**src/rtl/execution_muldiv_unit.sv**
```systemverilog
`default_nettype none
// +----------------------------------------------------------------------------+
// | Module   : execution_muldiv_unit                                           |
// | Brief    : RV32M multiply (single cycle) / restoring divide (32 iterations)|
// |            Optional macro MULDIV_EARLY_OUT_EN: divide-by-zero and signed   |
// |            overflow skip the iterations and finish one cycle after accept. |
// | Revision : 1.0 - initial release                                           |
// +----------------------------------------------------------------------------+
module execution_muldiv_unit #(
    parameter int DATA_WIDTH = 32
) (
    input  logic                  clk,
    input  logic                  rst,
    input  logic                  reqValid,
    input  logic [2:0]            funct3,
    input  logic [DATA_WIDTH-1:0] srcA,
    input  logic [DATA_WIDTH-1:0] srcB,
    input  logic [4:0]            rdAddr,
    input  logic                  flush,
    input  logic                  nextStall,
    output logic                  stallReq,
    output logic                  resultValid,
    output logic [DATA_WIDTH-1:0] result,
    output logic [4:0]            resultRd
);

    typedef enum logic [1:0] {
        IDLE    = 2'd0,
        DIV_RUN = 2'd1,
        DONE    = 2'd2
    } state_t;

    localparam logic [5:0] c_LAST_ITER = 6'd31;

    state_t                  r_state;
    state_t                  w_stateNext;
    logic [5:0]              r_count;
    logic [DATA_WIDTH-1:0]   r_dividend;   // dividend bits shift out of MSB, quotient bits enter LSB
    logic [DATA_WIDTH-1:0]   r_divisor;
    logic [DATA_WIDTH-1:0]   r_rem;
    logic                    r_isRem;
    logic                    r_negQuo;
    logic                    r_negRem;
    logic [DATA_WIDTH-1:0]   r_result;
    logic                    r_resultValid;
    logic [4:0]              r_resultRd;

    logic                    w_isDivReq;
    logic                    w_isMulReq;
    logic                    w_acceptMul;
    logic                    w_acceptDiv;
    logic                    w_iterate;
    logic                    w_lastIter;
    logic                    w_earlyOut;

    // ---------------- multiply ----------------
    logic                    w_mulASigned;
    logic                    w_mulBSigned;
    logic [2*DATA_WIDTH-1:0] w_mulA;
    logic [2*DATA_WIDTH-1:0] w_mulB;
    logic [2*DATA_WIDTH-1:0] w_product;
    logic [DATA_WIDTH-1:0]   w_mulWord;

    assign w_mulASigned = (funct3[1:0] != 2'b11);
    assign w_mulBSigned = (funct3[1:0] == 2'b01);
    assign w_mulA       = {{DATA_WIDTH{w_mulASigned & srcA[DATA_WIDTH-1]}}, srcA};
    assign w_mulB       = {{DATA_WIDTH{w_mulBSigned & srcB[DATA_WIDTH-1]}}, srcB};
    assign w_product    = w_mulA * w_mulB;
    assign w_mulWord    = (funct3[1:0] == 2'b00) ? w_product[DATA_WIDTH-1:0]
                                                 : w_product[2*DATA_WIDTH-1:DATA_WIDTH];

    // ---------------- divide setup ----------------
    logic                    w_signedDiv;
    logic                    w_aNeg;
    logic                    w_bNeg;
    logic                    w_divZero;
    logic [DATA_WIDTH-1:0]   w_absA;
    logic [DATA_WIDTH-1:0]   w_absB;

    assign w_signedDiv = ~funct3[0];
    assign w_aNeg      = w_signedDiv & srcA[DATA_WIDTH-1];
    assign w_bNeg      = w_signedDiv & srcB[DATA_WIDTH-1];
    assign w_divZero   = (srcB == '0);
    assign w_absA      = w_aNeg ? (~srcA + 1'b1) : srcA;
    assign w_absB      = w_bNeg ? (~srcB + 1'b1) : srcB;

`ifdef MULDIV_EARLY_OUT_EN
    localparam logic [DATA_WIDTH-1:0] c_INT_MIN = {1'b1, {(DATA_WIDTH-1){1'b0}}};
    logic                    w_overflow;
    logic [DATA_WIDTH-1:0]   w_special;

    assign w_overflow = w_signedDiv & (srcA == c_INT_MIN) & (srcB == '1);
    assign w_earlyOut = w_divZero | w_overflow;
    always_comb begin
        w_special = '0;
        if (w_divZero) begin
            w_special = funct3[1] ? srcA : '1;
        end else begin
            w_special = funct3[1] ? '0 : c_INT_MIN;
        end
    end
`else
    assign w_earlyOut = 1'b0;
`endif

    // ---------------- divide iteration ----------------
    logic [DATA_WIDTH:0]     w_shifted;
    logic                    w_qBit;
    logic [DATA_WIDTH-1:0]   w_remNext;
    logic [DATA_WIDTH-1:0]   w_quoRaw;
    logic [DATA_WIDTH-1:0]   w_quoFinal;
    logic [DATA_WIDTH-1:0]   w_remFinal;

    assign w_shifted  = {r_rem, r_dividend[DATA_WIDTH-1]};
    assign w_qBit     = (w_shifted >= {1'b0, r_divisor});
    // When no subtraction happens the shifted value is below the divisor, so its MSB is zero.
    assign w_remNext  = w_qBit ? (w_shifted[DATA_WIDTH-1:0] - r_divisor) : w_shifted[DATA_WIDTH-1:0];
    assign w_quoRaw   = {r_dividend[DATA_WIDTH-2:0], w_qBit};
    assign w_quoFinal = r_negQuo ? (~w_quoRaw + 1'b1) : w_quoRaw;
    assign w_remFinal = r_negRem ? (~w_remNext + 1'b1) : w_remNext;

    // ---------------- control ----------------
    assign w_isDivReq = reqValid & funct3[2];
    assign w_isMulReq = reqValid & ~funct3[2];

    always_ff @(posedge clk) begin
        if (rst) begin
            r_state <= IDLE;
        end else begin
            r_state <= w_stateNext;
        end
    end

    always_comb begin
        w_stateNext = r_state;
        w_acceptMul = 1'b0;
        w_acceptDiv = 1'b0;
        w_iterate   = 1'b0;
        w_lastIter  = 1'b0;
        if (flush) begin
            w_stateNext = IDLE;
        end else begin
            case (r_state)
                IDLE: begin
                    if (w_isDivReq) begin
                        w_acceptDiv = 1'b1;
                        w_stateNext = w_earlyOut ? DONE : DIV_RUN;
                    end else if (w_isMulReq && !nextStall) begin
                        w_acceptMul = 1'b1;
                    end
                end
                DIV_RUN: begin
                    w_iterate = 1'b1;
                    if (r_count == c_LAST_ITER) begin
                        w_lastIter  = 1'b1;
                        w_stateNext = DONE;
                    end
                end
                DONE: begin
                    if (!nextStall) begin
                        w_stateNext = IDLE;
                    end
                end
                default: w_stateNext = IDLE;
            endcase
        end
    end

    always_ff @(posedge clk) begin
        if (rst) begin
            r_count       <= '0;
            r_dividend    <= '0;
            r_divisor     <= '0;
            r_rem         <= '0;
            r_isRem       <= 1'b0;
            r_negQuo      <= 1'b0;
            r_negRem      <= 1'b0;
            r_result      <= '0;
            r_resultValid <= 1'b0;
            r_resultRd    <= '0;
        end else if (flush) begin
            r_resultValid <= 1'b0;
        end else if (w_acceptMul) begin
            r_result      <= w_mulWord;
            r_resultValid <= 1'b1;
            r_resultRd    <= rdAddr;
        end else if (w_acceptDiv) begin
            r_dividend    <= w_absA;
            r_divisor     <= w_absB;
            r_rem         <= '0;
            r_count       <= '0;
            r_isRem       <= funct3[1];
            // Divide-by-zero must yield all ones regardless of dividend sign.
            r_negQuo      <= (w_aNeg ^ w_bNeg) & ~w_divZero;
            r_negRem      <= w_aNeg;
            r_resultRd    <= rdAddr;
            r_resultValid <= 1'b0;
`ifdef MULDIV_EARLY_OUT_EN
            if (w_earlyOut) begin
                r_result      <= w_special;
                r_resultValid <= 1'b1;
            end
`endif
        end else if (w_iterate) begin
            r_rem      <= w_remNext;
            r_dividend <= w_quoRaw;
            r_count    <= r_count + 6'd1;
            if (w_lastIter) begin
                r_result      <= r_isRem ? w_remFinal : w_quoFinal;
                r_resultValid <= 1'b1;
            end
        end
    end

    assign stallReq    = ((r_state == IDLE) & w_isDivReq & ~flush) | (r_state == DIV_RUN);
    assign resultValid = r_resultValid;
    assign result      = r_result;
    assign resultRd    = r_resultRd;

endmodule
`default_nettype wire

```
**config.mk**
```make
export PLATFORM = asap7
export DESIGN_NAME = execution_muldiv_unit
export DESIGN_NICKNAME = d
export VERILOG_FILES = /design/src/rtl/execution_muldiv_unit.sv
export SDC_FILE = /design/constraint.sdc
export NUM_CORES = 2
export LEC_CHECK = 0
export ABC_AREA = 1
export BUFFER_PORTS_ARGS = -buffer_cell BUFx2_ASAP7_75t_R
export CAP_MARGIN = 0
export CORE_MARGIN = 1.2
export CORE_UTILIZATION = 30
export CORNER = TC
export CTS_CLUSTER_SIZE = 10
export DETAILED_ROUTE_END_ITERATION = 8
export PLACE_DENSITY = 0.44
export SLEW_MARGIN = 20
export SYNTH_ARGS = -nofsm -noshare
export SYNTH_HDL_FRONTEND = slang
export SYNTH_SLANG_ARGS = --single-unit
```
**constraint.sdc**
```tcl
# times in ps, capacitances in fF
create_clock -name clk -period 1604 [get_ports clk]
set_input_delay 240.6 -clock clk [delete_from_list [all_inputs] [get_ports clk]]
set_output_delay 240.6 -clock clk [all_outputs]
set_load 10 [all_outputs]
```
==> flow_metrics.py <==
metrics = {
    "global_route": {
        "grt_pass1_wl_mm": 30.98,
        "grt_start_max_net_pins": 72,
        "grt_overflow": 0,
        "grt_pass1_vias": 49970,
        "grt_usage_pct": 9.534,
    },
    "cells_and_area": {
        "final_common_cell": "INVx1",
        "layout_common_cells": "INVx1 (2080), AND2x2 (1248), FAx1 (1026)",
        "area.sequential_um2": 42.28,
        "fillCellCount": 11928,
        "antenna_cells": 0,
        "area_delta_synth_final_pct": 1.849,
        "fin_util_pct": 30.81,
        "final_nets": 7925,
        "drive_gt1_share_pct": 32.29,
        "multi_input_area_um2": 559.6,
    },
    "worst_setup_path": {
        "worstSetupPathType": "input port to register",
        "cp_max_fo": 20,
        "worstPathRequired_ps": 1650,
        "start_kind": "input port",
        "cpPeakStageDelay_ps": 120,
        "worstPathArrival_ps": 1448,
        "cpMaxStageDelayCell": "OAI21x1",
        "critical_path.endpoint_type": "register",
    },
    "floorplan": {
        "rows": 180,
        "dieArea_mm2": 0.002639,
        "core_mm2": 0.002378,
        "fp.dieH_um": 51.37,
        "ioPinCount": 116,
        "die_w_um": 51.37,
        "start_util_pct": 30.25,
    },
    "cts": {
        "numCtsBuffers": 17,
        "insertion_delay_ps": 71,
        "cts_hold_buffers": 0,
        "htreeDepth": 4,
        "clock-sinks": 145,
        "cts_root_buf": "BUFx16f",
        "cts_setup_buffers": 0,
        "clkTransAtPathRegs_ps": 13,
        "clock_path_buffers": 2,
        "cts_tree": "built",
        "post_cts_resized": 0,
    },
    "timing": {
        "final.setup.tns_ps": 0,
        "slew_violations": 0,
        "hold_violations": 0,
        "finalCriticalPeriod_ps": 1402,
        "min_period_over_period_pct": 87.43,
        "fmax_mhz": 713.1,
        "rsz0062_at_grt": "no",
        "worst_pin_slew_ps": 250.6,
        "whs_ps": 64.96,
        "setup_violations": 0,
        "skew_ps": 11.12,
        "slew_headroom_pct": 21.69,
    },
    "job": {
        "maxCapViolCount": 0,
    },
    "yosys": {
        "synth_fp_nets": 8058,
        "synth_area_leaders": "FAx1 (29%), AND2x2 (15%), INVx1 (13%)",
        "synthArstFlopShare_pct": 0,
        "netlist_instances": 6955,
        "ys_ff_latch": 145,
        "yosysWarnings": 1,
        "synth_top_area_cell": "FAx1",
        "synthesis.area_um2": 719.3,
        "synth.distinct_cells": 49,
        "synth.avg_cell_area_um2": 0.1034,
        "ys.flop_type": "DFFHQNx1",
        "ys_seq_area_share_pct": 5.878,
        "synth_top_area_share_pct": 29.11,
    },
    "drt": {
        "vias_per_cell": 7.116,
        "first_iter_violations": 1169,
        "finalWirelength_mm": 20.90,
        "drc": 0,
        "drt-pass1-iter-count": 4,
        "wl_per_cell_um": 2.868,
        "ant_nets": 0,
        "num_vias": 51846,
    },
    "placement": {
        "dp_hpwl_mm": 17.41,
        "gp_congestion": 0.5952,
        "io_buffers": 115,
    },
    "min_path": {
        "holdCritPathClass": "register to register",
    },
    "outcome": {
        "status": "finished, final reports clean",
    },
}
-- registers in the layout, summed over array words and instances (netlist names) --
| register | count |
|---|---|
| r_state | 2 |
| r_rem | 32 |
| resultValid | 1 |
| r_isRem | 1 |
| r_divisor | 32 |
| r_count | 6 |
| r_negRem | 1 |
| r_negQuo | 1 |
| r_dividend | 32 |
| result | 32 |
| resultRd | 5 |
-- synth_stat cells (4+ instances only) --
master / n
OA21x2: 136
INVx1: 2082
NOR2x1: 283
XOR2x2: 432
OA211x2: 26
AND2x4: 4
AOI21x1: 136
AOI22x1: 6
MAJx2: 10
AND4x1: 9
AO21x1: 357
NOR3x1: 9
OR3x1: 36
NOR2x2: 8
AND2x2: 1248
AOI211x1: 7
AND3x1: 89
DFFHQNx1: 145
XOR2x1: 5
INVx2: 12
AO32x1: 105
NAND2x2: 7
NAND2x1: 197
BUFx2: 337
NAND3x1: 8
FAx1: 1026
AO221x1: 17
XNOR2x2: 77
AO22x1: 13
OAI22x1: 6
OAI21x1: 84
OR2x2: 6
-- through the flow --
step,instance area (um2),setup WS (ps),std cells
2_1_floorplan,719.3,267.5,6955
3_3_place_gp,722.1,138.3,7252
3_5_place_dp,722.1,145.9,7252
4_1_cts,732.1,208.3,7284
5_1_grt,732.6,161.1,7286
6_report,732.6,201.6,7286
-- worst paths after layout --
kind / start / end / slack, ps / depth (start not counted)
setup / recovery: funct3[0] / result[31] / 202 / 30
hold / removal: r_count[5] / r_count[5] / 65 / 2
setup reg to reg: r_dividend[31] / result[26] / 758 / 28
hold reg to reg: r_count[5] / r_count[5] / 65 / 2
-- metal layers --
metal	track usage (%)	vias up	routed length (um)
M3	19.98	2415	10530
M4	1.458	117	1477
M5	0.6927	0	181
M1	-	17511	-
M6	0	0	0
M7	0	-	0
M2	23.91	31803	8709
-- worst max-delay path, delay by kind of cell --
family	cells	cell delay, ps
buffers and inverters	7	201
and+or+nand+nor	7	196
adders and majority gates	5	371
AOI/OAI and AO/OA	9	315
xor gates and xnor gates	2	90
-- layout make-up --
class	instances	area share, %
Multi-Input combinational cell	4370	76.38
Inverter	2096	12.55
Sequential cell	145	5.771
Timing Repair Buffer	192	2.143
Tap cell	451	1.795
Clock buffer	25	1.270
Clock inverter	7	0.08955
-- cells by family (layout without fill, tap and decap cells) --
logic type	Yosys count	in the layout	synth area share, %
AND/OR/NAND/NOR	1917	1917	23.85
AO/OA/AOI/OAI	900	900	13.11
adder cells (fa/ha/maj)	1036	1036	29.30
XOR/XNOR	517	517	11.54
buffers and inverters	2440	2320	16.33
flip-flops	145	145	5.878
Power is left out: the tool's default activity adds up to more than one toggle a clock period on the data nets, which glitch-free logic cannot reach.
